<file path="src/rtl/fib_pkg.sv">
// Shared types and parameter defaults for the Fibonacci generator.
// Latency: n/a (types and constants only).
// Backpressure: n/a.
package fib_pkg;

  // Default result width and index width.
  localparam int unsigned FIB_WIDTH_DEF     = 32;
  localparam int unsigned FIB_IDX_WIDTH_DEF = 6;

  // Controller states.
  //   IDLE   : waiting for a request
  //   CALC   : single mode, stepping silently towards F(n)
  //   OUT    : single mode, presenting F(n)
  //   STREAM : stream mode, presenting F(k) and stepping on each handshake
  typedef enum logic [1:0] {
    IDLE   = 2'd0,
    CALC   = 2'd1,
    OUT    = 2'd2,
    STREAM = 2'd3
  } fib_state_e;

endpackage

</file>
<file path="src/rtl/fib_step.sv">
// Fibonacci term pair a=F(k), b=F(k+1) with sticky per-term overflow bits.
// Latency: one advance per enabled cycle; load returns the pair to F(0),F(1) in one cycle.
// Backpressure: none; the caller only asserts adv_i when a step is wanted.
module fib_step #(
  parameter int unsigned WIDTH = 32
) (
  input  logic             clk,
  input  logic             rst,
  input  logic             load_i,
  input  logic             adv_i,
  output logic [WIDTH-1:0] a_o,
  output logic             a_ovf_o
);

  logic [WIDTH-1:0] a_q, a_d;
  logic [WIDTH-1:0] b_q, b_d;
  logic             a_ovf_q, a_ovf_d;
  logic             b_ovf_q, b_ovf_d;

  // One extra bit captures the carry-out of the wrapping addition.
  logic [WIDTH:0]   sum;

  assign sum = {1'b0, a_q} + {1'b0, b_q};

  // Next pair: load has priority so a fresh request always starts from F(0),F(1).
  // The overflow of b is sticky: once any term exceeded WIDTH, every later
  // term does too, even if the wrapped sum happens not to carry.
  always_comb begin
    a_d     = a_q;
    b_d     = b_q;
    a_ovf_d = a_ovf_q;
    b_ovf_d = b_ovf_q;
    if (load_i) begin
      a_d     = '0;
      b_d     = {{(WIDTH-1){1'b0}}, 1'b1};
      a_ovf_d = 1'b0;
      b_ovf_d = 1'b0;
    end else if (adv_i) begin
      a_d     = b_q;
      b_d     = sum[WIDTH-1:0];
      a_ovf_d = b_ovf_q;
      b_ovf_d = a_ovf_q | b_ovf_q | sum[WIDTH];
    end
  end

  // Pair registers; reset value is the F(0),F(1) starting point.
  always_ff @(posedge clk or posedge rst) begin
    if (rst) begin
      a_q     <= '0;
      b_q     <= {{(WIDTH-1){1'b0}}, 1'b1};
      a_ovf_q <= 1'b0;
      b_ovf_q <= 1'b0;
    end else begin
      a_q     <= a_d;
      b_q     <= b_d;
      a_ovf_q <= a_ovf_d;
      b_ovf_q <= b_ovf_d;
    end
  end

  assign a_o     = a_q;
  assign a_ovf_o = a_ovf_q;

endmodule

</file>
<file path="src/rtl/fib_gen.sv">
// Fibonacci generator: single result F(n) or stream F(0)..F(n) with per-beat overflow.
// Latency: single mode presents F(n) n cycles after the sampling edge (n=0: right after it); stream beat 0 right after it.
// Backpressure: out_ready low holds the current beat stable; stream steps only on a handshake.
module fib_gen
  import fib_pkg::*;
#(
  parameter int unsigned WIDTH     = FIB_WIDTH_DEF,
  parameter int unsigned IDX_WIDTH = FIB_IDX_WIDTH_DEF
) (
  input  logic                 clk,
  input  logic                 rst,
  input  logic                 start,
  input  logic [IDX_WIDTH-1:0] n,
  input  logic                 stream,
  output logic                 busy,
  output logic                 out_valid,
  input  logic                 out_ready,
  output logic [WIDTH-1:0]     result,
  output logic [IDX_WIDTH-1:0] index,
  output logic                 overflow,
  output logic                 out_last,
  output logic                 done
);

  fib_state_e           state_q, state_d;
  logic [IDX_WIDTH-1:0] k_q, k_d;
  logic [IDX_WIDTH-1:0] n_q, n_d;
  logic                 done_q, done_d;

  logic                 step_load;
  logic                 step_adv;
  logic [WIDTH-1:0]     a_val;
  logic                 a_ovf;

  // k+1 computed one bit wider so the k==n test cannot alias when n is the
  // largest representable index.
  logic [IDX_WIDTH:0]   k_inc;
  logic                 k_at_n;
  logic                 hs;

  assign k_inc  = {1'b0, k_q} + (IDX_WIDTH+1)'(1);
  assign k_at_n = (k_q == n_q);
  assign hs     = out_valid & out_ready;

  fib_step #(
    .WIDTH (WIDTH)
  ) u_step (
    .clk     (clk),
    .rst     (rst),
    .load_i  (step_load),
    .adv_i   (step_adv),
    .a_o     (a_val),
    .a_ovf_o (a_ovf)
  );

  // Next-state, counter and term-pair control for the request FSM.
  always_comb begin
    state_d   = state_q;
    k_d       = k_q;
    n_d       = n_q;
    done_d    = 1'b0;
    step_load = 1'b0;
    step_adv  = 1'b0;
    case (state_q)
      IDLE: begin
        if (start) begin
          n_d       = n;
          k_d       = '0;
          step_load = 1'b1;
          if (stream) begin
            state_d = STREAM;
          end else if (n == '0) begin
            state_d = OUT;
          end else begin
            state_d = CALC;
          end
        end
      end
      CALC: begin
        step_adv = 1'b1;
        k_d      = k_inc[IDX_WIDTH-1:0];
        if (k_inc == {1'b0, n_q}) begin
          state_d = OUT;
        end
      end
      OUT: begin
        if (hs) begin
          state_d = IDLE;
          done_d  = 1'b1;
        end
      end
      STREAM: begin
        if (hs) begin
          if (k_at_n) begin
            state_d = IDLE;
            done_d  = 1'b1;
          end else begin
            step_adv = 1'b1;
            k_d      = k_inc[IDX_WIDTH-1:0];
          end
        end
      end
      default: begin
        state_d = IDLE;
      end
    endcase
  end

  // Control registers; reset aborts any request without a done pulse.
  always_ff @(posedge clk or posedge rst) begin
    if (rst) begin
      state_q <= IDLE;
      k_q     <= '0;
      n_q     <= '0;
      done_q  <= 1'b0;
    end else begin
      state_q <= state_d;
      k_q     <= k_d;
      n_q     <= n_d;
      done_q  <= done_d;
    end
  end

  // Output view of the current beat; data outputs read zero when no beat is offered.
  always_comb begin
    busy      = (state_q != IDLE);
    out_valid = (state_q == OUT) || (state_q == STREAM);
    result    = out_valid ? a_val : '0;
    index     = out_valid ? k_q   : '0;
    overflow  = out_valid & a_ovf;
    out_last  = (state_q == OUT) || ((state_q == STREAM) && k_at_n);
    done      = done_q;
  end

endmodule
</file>
<file path="config.mk">
export PLATFORM = ihp-sg13g2
export DESIGN_NAME = fib_gen
export DESIGN_NICKNAME = d
export VERILOG_FILES = /design/src/rtl/fib_pkg.sv /design/src/rtl/fib_step.sv /design/src/rtl/fib_gen.sv
export SDC_FILE = /design/constraint.sdc
export NUM_CORES = 1
export LEC_CHECK = 0
export BUFFER_PORTS_ARGS = -buffer_cell sg13g2_buf_2
export CAP_MARGIN = 15
export CORE_MARGIN = 20
export CORE_UTILIZATION = 40
export CTS_BUF_LIST = sg13g2_buf_8
export DETAILED_ROUTE_END_ITERATION = 10
export GPL_TIMING_DRIVEN = 1
export HOLD_SLACK_MARGIN = 0.06
export SKIP_LAST_GASP = 1
export SLEW_MARGIN = 5
export SYNTH_ARGS = -nofsm -noshare
export SYNTH_HDL_FRONTEND = slang
export SYNTH_SLANG_ARGS = --single-unit
</file>
<file path="constraint.sdc">
create_clock -name clk -period 2.3 [get_ports clk]
set_input_delay 0.46 -clock clk [delete_from_list [all_inputs] [get_ports clk]]
set_output_delay 0.46 -clock clk [all_outputs]
set_load 0.01 [all_outputs]
</file>
Word level (Yosys, flattened, before mapping)

Index checks and enable logic that the tools add are counted.
Widths: inputs -> output; s select.

Add/subtract/negate cells: 2
Equal/unequal tests: 11
Multiplexer cells: 31
Bitwise operators: 4
Reduce and logical (&&, ||, !) cells: 11

Operators by type and width:

| kind                | count |
|---|---|
| $mux 32             | 5 |
| $add 32x32->33      | 1 |
| $mux 6              | 4 |
| $pmux 6 s3          | 1 |
| $mux 2              | 7 |
| $ne 2x2->1 const B  | 6 |
| $mux 1              | 11 |
| $pmux 2 s4          | 1 |
| $add 6x1->7 const B | 1 |
| $eq 7x6->1          | 1 |
| $eq 6x6->1          | 1 |
| $logic_not 6->1     | 1 |
| $reduce_and 5->1    | 1 |
| $eq 2x2->1 const B  | 2 |
| $pmux 1 s2          | 2 |
| $reduce_and 4->1    | 1 |
| $reduce_bool 2->1   | 2 |
| $reduce_bool 3->1   | 1 |
| $and 1x1->1         | 2 |
| $eq 2x1->1 const B  | 1 |
| $logic_not 2->1     | 1 |
| $logic_or 1x1->1    | 2 |
| $or 1x1->1          | 2 |
| $reduce_and 2->1    | 1 |
| $logic_and 1x1->1   | 1 |

Register bits after elaboration: 81
Input bits: 11
Output and inout port bits: 43
Word-level logic and storage cells: 67

Logic depth before layout (Yosys ltp)

Gate-level depths: netlist (run 1).

Depth in word-level cells: 7
Depth in mapped cells: 14
Depth with buffers taken out: 12

Hierarchy

A second synthesis (run 1) with hierarchy kept.

Cells, all modules: 757
Area, all modules: 10479.7 um^2

By module, submodules not included:

| module   | times used | cells each | area each (um^2) | seq. area each (um^2) |
|---|---|---|---|---|
| fib_step | 1          | 601        | 8279.0           | 3233.3 |
| fib_gen  | 1          | 156        | 2200.8           | 734.8 |

Least setup slack after synthesis (run 1)

OpenSTA, ideal clock, no wires.

Path kind: reg2reg
Start: register u_step.b_q[16]
End: register u_step.b_q[28]
Setup time: 0.119 ns
Data arrival time: 1.841 ns
Data required time: 2.181 ns
Path slack: 0.340 ns
Cell stages (with the launch flop): 15
Path buffers: 2
Period minus slack after synthesis: 1.960 ns
Cell sequence: dfrbpq_1 -> buf_8 -> or2_1 -> buf_4 -> nand4_1 -> or3_1 -> nor4_2 -> a22oi_1 -> a221oi_1 -> or2_1 -> a221oi_1 -> nor4_2 -> xnor2_1 -> mux2_1 -> a21o_1

Cells in the longest elaborated chain, start to end: 3

Ends and longest elaborated chain:

| element                | RTL line       | text |
|---|---|---|
| from (decl)            | fib_step.sv:16 | `logic [WIDTH-1:0] b_q, b_d;` |
| from (signal assigned) | fib_step.sv:50 | `b_q <= {{(WIDTH-1){1'b0}}, 1'b1};` |
| $add 32x32->33         | fib_step.sv:23 | `assign sum = {1'b0, a_q} + {1'b0, b_q};` |
| $mux 32                | fib_step.sv:38 | `end else if (adv_i) begin` |
| $mux 32                | fib_step.sv:33 | `if (load_i) begin` |

No other way between the ends. The select of a mux whose other input is x is not followed.
A chain may end at the register's enable or synchronous reset.

Worst setup path in the final report (run 1)

Start: register u_step.a_q[0], in the netlist u_step.a_o[0]
End: register u_step.b_q[28]

Cells in the longest elaborated chain, start to end: 3

Ends and longest elaborated chain:

| element                | RTL line       | text |
|---|---|---|
| from (decl)            | fib_step.sv:15 | `logic [WIDTH-1:0] a_q, a_d;` |
| from (signal assigned) | fib_step.sv:49 | `a_q <= '0;` |
| from (signal assigned) | fib_step.sv:54 | `a_q <= a_d;` |
| $add 32x32->33         | fib_step.sv:23 |  |
| $mux 32                | fib_step.sv:38 |  |
| $mux 32                | fib_step.sv:33 |  |

No other way between the ends. The select of a mux whose other input is x is not followed.

==> flow_metrics.py, run 1 <==
metrics = {
    "clock_tree": {
        "h-tree-depth": 4,
        "postCtsHoldBufs": 0,
        "cts_tree": "built",
        "insertion_delay_ns": 0.23,
        "clock_path_buffers": 2,
        "clk_root_buffer_cell": "buf_8",
        "clk_pin_slew_worst_paths_ns": 0.03,
        "numClockSinks": 81,
        "cts_buffers": 17,
    },
    "setup_path": {
        "critPathArrivalTime_ns": 2.29,
        "rr_worst_depth": 13,
        "start_kind": "register",
        "crit_path_end_kind": "register",
        "path_max_fanout": 5,
        "critPathKind": "register to register",
        "cp.required_ns": 2.41,
    },
    "yosys": {
        "synth_nets": 753,
        "ys_top_cells_by_area": "dfrbpq_1 38%, o21ai_1 8.1%, nor2_1 5.2%, xnor2_1 4.8%, a21o_1 3.9%",
        "netlist_instances": 742,
        "synth_top_area_frac": 0.378,
        "ys_warn_count": 1,
        "yosysTopAreaCell": "dfrbpq_1",
        "ys_seq_area_frac": 0.378,
        "synth_cell_types": 32,
        "ys_ff_latch": 81,
        "syn-cell-area_mm2": 0.0105,
        "syn_avg_cell_area_um2": 14.1,
        "ys.flop_type": "dfrbpq_1",
    },
    "final_layout": {
        "antennaDiodeCount": 0,
        "fin_nets": 834,
        "final_cell_area_mm2": 0.0113,
        "syn_to_final_growth_pct": 7.37,
        "drive_gt1_frac": 0.102,
        "fillers": 1623,
        "final_cell_mix": "94 x o21ai_1, 81 x dfrbpq_1, 75 x nor2_1",
        "layout_commonest_cell": "o21ai_1",
    },
    "sta": {
        "drv_slew": 0,
        "fmax_mhz": 459,
        "fin_ws_ns": 0.120,
        "slew_headroom": 0.831,
        "fin_crit_ns": 2.18,
        "fin_crit_sh": 0.948,
        "worst_pin_slew_ns": 0.423,
        "drv_fanout": 1,
        "setup_viol": 0,
        "clock_skew_ns": 0.00480,
        "hold_viol_final": 0,
    },
    "status": {
        "status": "finished with violations",
        "violations": "fanout limit",
    },
    "global_routing": {
        "grt_pass1_vias": 5219,
        "grt_pass1_wl_mm": 33.0,
        "antenna_found_initial": 0,
        "grt_max_degree": 17,
        "grt-ovfl-total": 0,
        "groute.usage.overall": 0.0680,
    },
    "detailed_routing": {
        "drt_iter0_drc": 259,
        "ant_nets": 0,
        "drt-metal2-wl_mm": 10.8,
        "num_vias": 5225,
        "metal4WireLength_um": 612,
        "wl_metal3_mm": 9.51,
        "wl_per_cell_um": 25.0,
        "vias_per_cell": 6.25,
        "wl_mm": 20.9,
        "remaining_drc_errors": 0,
        "firstDrtPassIters": 5,
    },
    "floorplan": {
        "io-pin-count": 54,
        "start_util": 0.409,
        "rows": 42,
        "dieArea_mm2": 0.0408,
        "chipHeight_um": 202,
        "tap_cells": 0,
        "die_w_um": 202,
        "core_area_mm2": 0.0257,
    },
    "pwr": {
        "p_per_area_mw_per_mm2": 689,
        "internal_power_mw": 4.86,
        "combPwrFrac": 0.451,
        "switching_share": 0.374,
        "leakagePower_nw": 947,
        "ir_drop_mv": 7.18,
        "p_switching_mw": 2.90,
        "pwr-share-seq": 0.424,
        "pwr-share-clk": 0.125,
    },
    "placement": {
        "placed_area_mm2": 0.0107,
        "place_ws_ns": 0.0548,
        "gp_congestion": 0.507,
        "io_buffers": 53,
        "hpwl_mm": 15.8,
    },
    "job": {
        "max_cap_violations": 0,
    },
    "worst_hold_path": {
        "hold_depth": 2,
        "hold_path_class": "register to register",
    },
}
## cell families (layout without fill, tap and decap cells)
group | count (synthesis) | in the layout | synth area share
AOI/OAI and AO/OA | 192 | 192 | 0.187
xor gates and xnor gates | 46 | 46 | 0.0636
muxes | 16 | 16 | 0.0277
DFF | 81 | 81 | 0.378
and+or+nand+nor | 295 | 295 | 0.248
buffers and inverters | 112 | 206 | 0.0955
## registers in the layout, summed over array words and instances (netlist names)
register / flops
n_q: 6
done: 1
u_step.a_ovf_o: 1
u_step.b_q: 32
u_step.a_o: 32
u_step.b_ovf_q: 1
k_q: 6
state_q: 2
## final timing paths
path / startpoint / end / slack (ns)
max: u_step.a_o[0] / u_step.b_q[28] / 0.12
min: u_step.b_ovf_q / u_step.b_ovf_q / 0.29
max reg2reg: u_step.a_o[0] / u_step.b_q[28] / 0.12
min reg2reg: u_step.b_ovf_q / u_step.b_ovf_q / 0.29
max in group asynchronous: rst / u_step.b_q[26] / 1.17
min in group asynchronous: rst / u_step.a_o[1] / 0.57
## synth_stat cells (14+ instances only)
master	n
a21oi_1	39
a21o_1	32
buf_1	33
or2_1	16
dfrbpq_1	81
nand3_1	39
nand2_1	51
a221oi_1	14
mux2_1	16
xnor2_1	35
and2_1	37
o21ai_1	94
inv_1	52
nor2_1	75
## area by class of cell
cell class	count	area, um2	share of cell area
clock buffers	17	401	0.0356
clock inverters	15	81.6	0.00725
inverters	53	290	0.0258
multi-input cells	549	5530	0.491
flip-flops and latches	81	3970	0.352
repair buffers	121	994	0.0883
## power groups by stage
stage,Sequential (mW),Clock [mW],Combinational (mW)
finish,3.29,0.968,3.51
detailed placement,3.31,0,3.46
floorplan,3.04,0,2.98
global placement,3.30,0,3.45
global route,3.37,1.03,3.95
CTS,3.30,0.979,3.50
## worst max-delay path: stages, from the launching register on
cell	delay (ns)
dfrbpq_1	0.22
nand2b_1	0.10
o21ai_1	0.17
a21oi_1	0.15
a221oi_1	0.23
a22oi_1	0.14
buf_4	0.11
a221oi_1	0.17
or2_1	0.14
a221oi_1	0.05
nor4_2	0.16
xnor2_1	0.12
mux2_1	0.18
a21o_1	0.11
## layer usage
metal   GRT usage  part of all wire  vias up
Metal5          0           0.00043        -
Metal2      0.167              0.52     2353
Metal1          -                 -     2757
Metal3      0.111              0.45      113
Metal4          0             0.029        2
## per-stage QoR
| stage | util | cells | hold WS [ns] | TNS [ns] | power [mW] |
|---|---|---|---|---|---|
| after floorplan | - | 742 | 0.262 | 0 | 6.02 |
| after global placement | 0.417 | 797 | 0.276 | 0 | 6.75 |
| after detailed placement | 0.417 | 797 | 0.290 | 0 | 6.77 |
| after CTS | 0.436 | 829 | 0.298 | 0 | 7.77 |
| after global routing | 0.439 | 836 | 0.313 | -0.0411 | 8.34 |
| final | 0.439 | 836 | 0.292 | 0 | 7.77 |
## what timing repair did
item,4_1_cts,5_1_grt
setup buffers,0,7
resized for setup,0,1
endpoints found under the setup margin,0,7
Power figures use the tool's default switching activity.
==> inputs of run 2 (changes only) <==
==> constraint.sdc (replaced) <==
create_clock -name clk -period 2.2 [get_ports clk]
set_input_delay 0.44 -clock clk [delete_from_list [all_inputs] [get_ports clk]]
set_output_delay 0.44 -clock clk [all_outputs]
set_load 0.01 [all_outputs]
==> flow_metrics.py, run 2 (synthesis gave the netlist of run 1 again) <==
metrics = {
    "status": {
        "status": "finished with violations",
        "violations": "fanout limit",
    },
    "placement": {
        "hpwl_mm": 16.1,
        "gp_congestion": 0.511,
        "place_ws_ns": 0.0715,
        "io_buffers": 53,
    },
    "sta": {
        "setup_viol": 0,
        "fmax_mhz": 473,
        "rsz0062_at_grt": "yes",
        "drv_fanout": 1,
        "worst_pin_slew_ns": 0.412,
        "hold_viol_final": 0,
        "fin_crit_ns": 2.12,
        "fin_crit_sh": 0.962,
        "fin_ws_ns": 0.0841,
        "setup_tns_ns": 0,
        "clock_skew_ns": 0.00481,
        "drv_slew": 0,
        "slew_headroom": 0.836,
    },
    "pwr": {
        "pwr-share-clk": 0.123,
        "p_switching_mw": 3.09,
        "p_per_area_mw_per_mm2": 722,
        "leakagePower_nw": 937,
        "switching_share": 0.372,
        "ir_drop_mv": 16.1,
        "combPwrFrac": 0.461,
        "internal_power_mw": 5.21,
        "pwr-share-seq": 0.416,
    },
    "setup_path": {
        "crit_path_end_kind": "register",
        "critPathArrivalTime_ns": 2.24,
        "critPathKind": "register to register",
        "cp.required_ns": 2.32,
        "start_kind": "register",
        "rr_endpoint": "u_step.b_q[28]",
        "r2r_setup_slack_ns": 0.08,
        "r2r-start": "u_step.b_q[13]",
        "rr_worst_depth": 13,
        "path_max_fanout": 3,
    },
    "worst_hold_path": {
        "hold_path_class": "register to register",
        "worstHoldStart": "u_step.b_ovf_q",
        "hold_depth": 2,
        "hold_end": "u_step.b_ovf_q",
    },
    "final_layout": {
        "final_cell_mix": "94 x o21ai_1, 78 x buf_1, 75 x nor2_1",
        "antennaDiodeCount": 0,
        "layout_commonest_cell": "o21ai_1",
        "drive_gt1_frac": 0.125,
        "fin_nets": 859,
        "multi_input_area_mm2": 0.00553,
        "syn_to_final_growth_pct": 9.62,
        "fillers": 1602,
        "seq_area_mm2": 0.00400,
    },
    "detailed_routing": {
        "wl_mm": 21.2,
        "ant_nets": 0,
        "vias_per_cell": 6.27,
        "remaining_drc_errors": 0,
        "num_vias": 5398,
        "firstDrtPassIters": 5,
        "wl_per_cell_um": 24.6,
        "drt_iter0_drc": 310,
    },
    "clock_tree": {
        "clk_pin_slew_worst_paths_ns": 0.03,
        "clk_root_buffer_cell": "buf_8",
        "numClockSinks": 81,
        "cts_buffers": 17,
        "insertion_delay_ns": 0.23,
        "clock_path_buffers": 2,
        "h-tree-depth": 4,
        "cts_tree": "built",
    },
    "global_routing": {
        "grt_max_degree": 17,
        "antenna_found_initial": 0,
        "groute.usage.overall": 0.0686,
        "grt-ovfl-total": 0,
        "grt_pass1_wl_mm": 33.3,
        "grt_pass1_vias": 5229,
    },
    "job": {
        "max_cap_violations": 0,
    },
    "floorplan": {
        "chipHeight_um": 202,
        "dieArea_mm2": 0.0408,
        "rows": 42,
        "start_util": 0.409,
        "io-pin-count": 54,
        "core_area_mm2": 0.0257,
        "die_w_um": 202,
        "tap_cells": 0,
    },
}
run 2: critical path, stage by stage, from the launching register on:
cell and delay, ns:
dfrbpq_2 0.20, xor2_1 0.16, nand4_1 0.17, buf_1 0.11, nor4_1 0.14, a221oi_1 0.16
and2_2 0.14, a221oi_1 0.17, or2_1 0.14, a221oi_1 0.05, nor4_2 0.15, xnor2_1 0.13
mux2_1 0.18, a21o_1 0.11
run 2: final cells by class:
class / count / share of cell area
sequential: 81 / 0.347
clock inverter: 15 / 0.00710
timing repair buffer: 146 / 0.105
inverter: 53 / 0.0252
clock buffer: 17 / 0.0349
multi-input combinational: 549 / 0.481
run 2: worst max path at each step:
stage,start,to,slack [ns],cells after the start
after detailed placement,u_step.b_q[14],u_step.b_q[28],0.07,12
final,u_step.b_q[13],u_step.b_q[28],0.08,13
after global routing,u_step.b_q[16],u_step.b_q[31],-0.07,14
after CTS,u_step.b_q[14],u_step.b_q[28],0.05,12
after global placement,u_step.b_q[14],u_step.b_q[28],0.12,12
after floorplan,rst,done,0.15,1
run 2: power groups by stage:
stage | Sequential (mW) | Combinational (mW) | Clock, mW
after floorplan | 3.18 | 3.11 | 0
after global placement | 3.45 | 3.65 | 0
after detailed placement | 3.46 | 3.68 | 0
after CTS | 3.44 | 3.71 | 1.03
after global routing | 3.52 | 4.27 | 1.09
final | 3.45 | 3.83 | 1.02
run 2: layer usage:
metal | wire, um | part of all wire | GRT usage
Metal5 | 0 | 0 | 0
Metal4 | 475 | 0.022 | 0
Metal3 | 9600 | 0.45 | 0.112
Metal2 | 11100 | 0.52 | 0.168
run 2: stage by stage:
step / total power [mW] / hold slack, ns / cell area (um2) / cells / utilization
after floorplan: 6.29 / 0.262 / 10500 / 742 / -
after global placement: 7.10 / 0.285 / 10800 / 805 / 0.420
after detailed placement: 7.14 / 0.289 / 10800 / 805 / 0.420
after CTS: 8.18 / 0.297 / 11300 / 837 / 0.439
after global routing: 8.89 / 0.328 / 11500 / 861 / 0.448
final: 8.30 / 0.300 / 11500 / 861 / 0.448
run 2: what timing repair did:
item,CTS,global route
endpoints found under the setup margin,0,9
hold buffers,0,0
resized for setup,0,22
setup buffers,0,24
==> inputs of run 3 (changes only) <==
--- a/config.mk
+++ b/config.mk
@@ -5,6 +5,7 @@
 export SDC_FILE = /design/constraint.sdc
 export NUM_CORES = 1
 export LEC_CHECK = 0
+export ABC_AREA = 1
 export BUFFER_PORTS_ARGS = -buffer_cell sg13g2_buf_2
 export CAP_MARGIN = 15
 export CORE_MARGIN = 20
==> flow_metrics.py, run 3 <==
metrics = {
    "pwr": {
        "ir_drop_mv": 15.0,
        "leakagePower_nw": 744,
        "p_per_area_mw_per_mm2": 403,
    },
    "final_layout": {
        "syn_to_final_growth_pct": 22.0,
        "drive_gt1_frac": 0.153,
        "fillers": 1361,
        "fin_nets": 944,
        "antennaDiodeCount": 0,
        "final_cell_mix": "160 x nand2_1, 149 x buf_1, 141 x inv_1",
        "layout_commonest_cell": "nand2_1",
    },
    "clock_tree": {
        "clock_path_buffers": 2,
        "insertion_delay_ns": 0.23,
        "h-tree-depth": 4,
        "cts_tree": "built",
        "numClockSinks": 81,
        "clk_root_buffer_cell": "buf_8",
        "postCtsHoldBufs": 0,
        "cts_buffers": 17,
        "clk_pin_slew_worst_paths_ns": 0.03,
    },
    "yosys": {
        "ys_seq_area_frac": 0.432,
        "yosys.cell_count.top_type": "nand2_1",
        "synth_nets": 735,
        "ys_ff_latch": 81,
        "ys.flop_type": "dfrbpq_1",
        "ys_top_cells_by_area": "dfrbpq_1 43%, nand2_1 13%, o21ai_1 8.5%, inv_1 7.5%, nand2_2 5.5%",
        "syn-cell-area_mm2": 0.00918,
        "syn_avg_cell_area_um2": 12.7,
        "synth_top_area_frac": 0.432,
        "yosysTopAreaCell": "dfrbpq_1",
        "netlist_instances": 724,
        "synthTopCellsByCount": "166 x nand2_1, 126 x inv_1, 86 x o21ai_1",
        "synth_cell_types": 27,
        "ys_warn_count": 1,
    },
    "global_routing": {
        "antenna_found_initial": 0,
        "grt_pass1_wl_mm": 30.1,
        "grt-ovfl-total": 0,
        "grt_pass1_vias": 5100,
        "grt_max_degree": 17,
        "groute.usage.overall": 0.0695,
    },
    "detailed_routing": {
        "metal4WireLength_um": 553,
        "drt_iter0_drc": 235,
        "num_vias": 4924,
        "wl_mm": 17.7,
        "drt-metal2-wl_mm": 9.67,
        "wl_metal3_mm": 7.50,
        "remaining_drc_errors": 0,
        "firstDrtPassIters": 4,
        "wl_per_cell_um": 18.7,
        "ant_nets": 0,
        "vias_per_cell": 5.21,
    },
    "sta": {
        "holdWs_ns": 0.300,
        "fin_crit_sh": 1.16,
        "setup_viol": 12,
        "drv_fanout": 1,
        "rsz0062_at_grt": "yes",
        "worst_pin_slew_ns": 0.286,
        "fin_ws_ns": -0.359,
        "drv_slew": 0,
        "hold_viol_final": 0,
        "clock_skew_ns": 0.00652,
        "fmax_mhz": 391,
        "fin_crit_ns": 2.56,
        "slew_headroom": 0.886,
    },
    "setup_path": {
        "critPathKind": "register to register",
        "critPathArrivalTime_ns": 2.65,
        "crit_path_end_kind": "register",
        "crit_family": "buffers and inverters",
        "crit_top_cell": "buf_1",
        "start_kind": "register",
        "cpMaxStageDelayCell": "dfrbpq_2",
        "r2r-start": "u_step.b_q[0]",
        "rr_endpoint": "u_step.b_q[2]",
        "slowest_delay_ns": 0.20,
        "rr_worst_depth": 31,
        "critPathBufInv": 26,
        "path_max_fanout": 2,
        "r2r_setup_slack_ns": -0.36,
        "cp.required_ns": 2.29,
    },
    "status": {
        "status": "finished with violations",
        "violations": "fanout limit, setup timing",
    },
    "worst_hold_path": {
        "worstHoldStart": "u_step.b_q[16]",
        "hold_path_class": "register to register",
        "hold_end": "u_step.b_q[16]",
        "hold_depth": 2,
    },
    "placement": {
        "gp_congestion": 0.491,
        "place_ws_ns": -0.128,
        "hpwl_mm": 12.4,
        "io_buffers": 53,
    },
    "job": {
        "max_cap_violations": 0,
    },
    "floorplan": {
        "tap_cells": 0,
        "start_util": 0.412,
        "core_area_mm2": 0.0223,
        "chipHeight_um": 192,
        "dieArea_mm2": 0.0367,
        "rows": 39,
        "die_w_um": 192,
        "io-pin-count": 54,
    },
}
## run 3: changes by cell type after synthesis, moves of 17 or more
| cell | previous run | this run |
|---|---|---|
| a21o_1 | 32 | 2 |
| and2_1 | 37 | 2 |
| inv_1 | 52 | 126 |
| nand2_1 | 51 | 166 |
| nand2_2 | 0 | 46 |
| nor2_1 | 75 | 58 |
| xnor2_1 | 35 | 9 |
## run 3: worst max-delay path by stage
stage / start / to / slack [ns] / cells past startpoint
floorplan: u_step.a_o[0] / u_step.b_ovf_q / -0.02 / 36
global placement: u_step.b_q[0] / u_step.b_ovf_q / -0.06 / 37
detailed placement: u_step.b_q[0] / u_step.b_ovf_q / -0.13 / 37
CTS: u_step.b_q[0] / u_step.b_ovf_q / -0.11 / 37
global route: u_step.b_q[0] / u_step.b_q[31] / -0.62 / 37
finish: u_step.b_q[0] / u_step.b_q[2] / -0.36 / 31
## run 3: area by class of cell
type | instances | area (um2) | share of cell area
multi-input combinational | 494 | 4390 | 0.392
sequential | 81 | 3970 | 0.354
timing repair buffer | 211 | 1660 | 0.148
inverter | 128 | 708 | 0.0631
clock buffer | 17 | 401 | 0.0358
clock inverter | 15 | 81.6 | 0.00728
## run 3: logic make-up after synthesis
group | after synthesis | synth area share
AOI/OAI and AO/OA | 120 | 0.120
xor gates and xnor gates | 15 | 0.0237
buffers and inverters | 149 | 0.0952
DFF | 81 | 0.432
muxes | 4 | 0.00790
and+or+nand+nor | 355 | 0.321
## run 3: report_power, final
| part | internal, mW | switching [mW] |
|---|---|---|
| clock | 0.583 | 0.423 |
| combinational | 0.395 | 0.747 |
| sequential | 2.28 | 0.0936 |
| total | 3.26 | 1.26 |
## run 3: tightest hold or removal path: stages, from the launching register on
cell	delay [ns]
dfrbpq_1	0.18
nand2_1	0.04
o21ai_1	0.04
## run 3: timing repair
item | CTS | global route
pin swaps | 1 | 6
setup buffers | 116 | 16
resized for setup | 3 | 16
setup endpoints to repair | 6 | 17
cloned | 0 | 0
## run 3: metal layers
| metal | part of all wire | vias to the layer above | global-route usage |
|---|---|---|---|
| Metal1 | - | 2732 | - |
| Metal2 | 0.55 | 2109 | 0.179 |
| Metal3 | 0.42 | 83 | 0.105 |
| Metal4 | 0.031 | 0 | 0.00295 |
| Metal5 | 0 | - | 0 |
## run 3: metrics by stage
step                      setup TNS [ns]  cells  cell area (um2)  total power [mW]   util
final                              -2.87    946            11200              4.52  0.503
after global routing               -6.09    946            11200              4.76  0.503
after CTS                         -0.945    986            11400              4.54  0.513
after detailed placement          -0.491    838            10100              3.48  0.453
after global placement            -0.164    838            10100              3.48  0.453
after floorplan                  -0.0187    724             9180              3.12      -
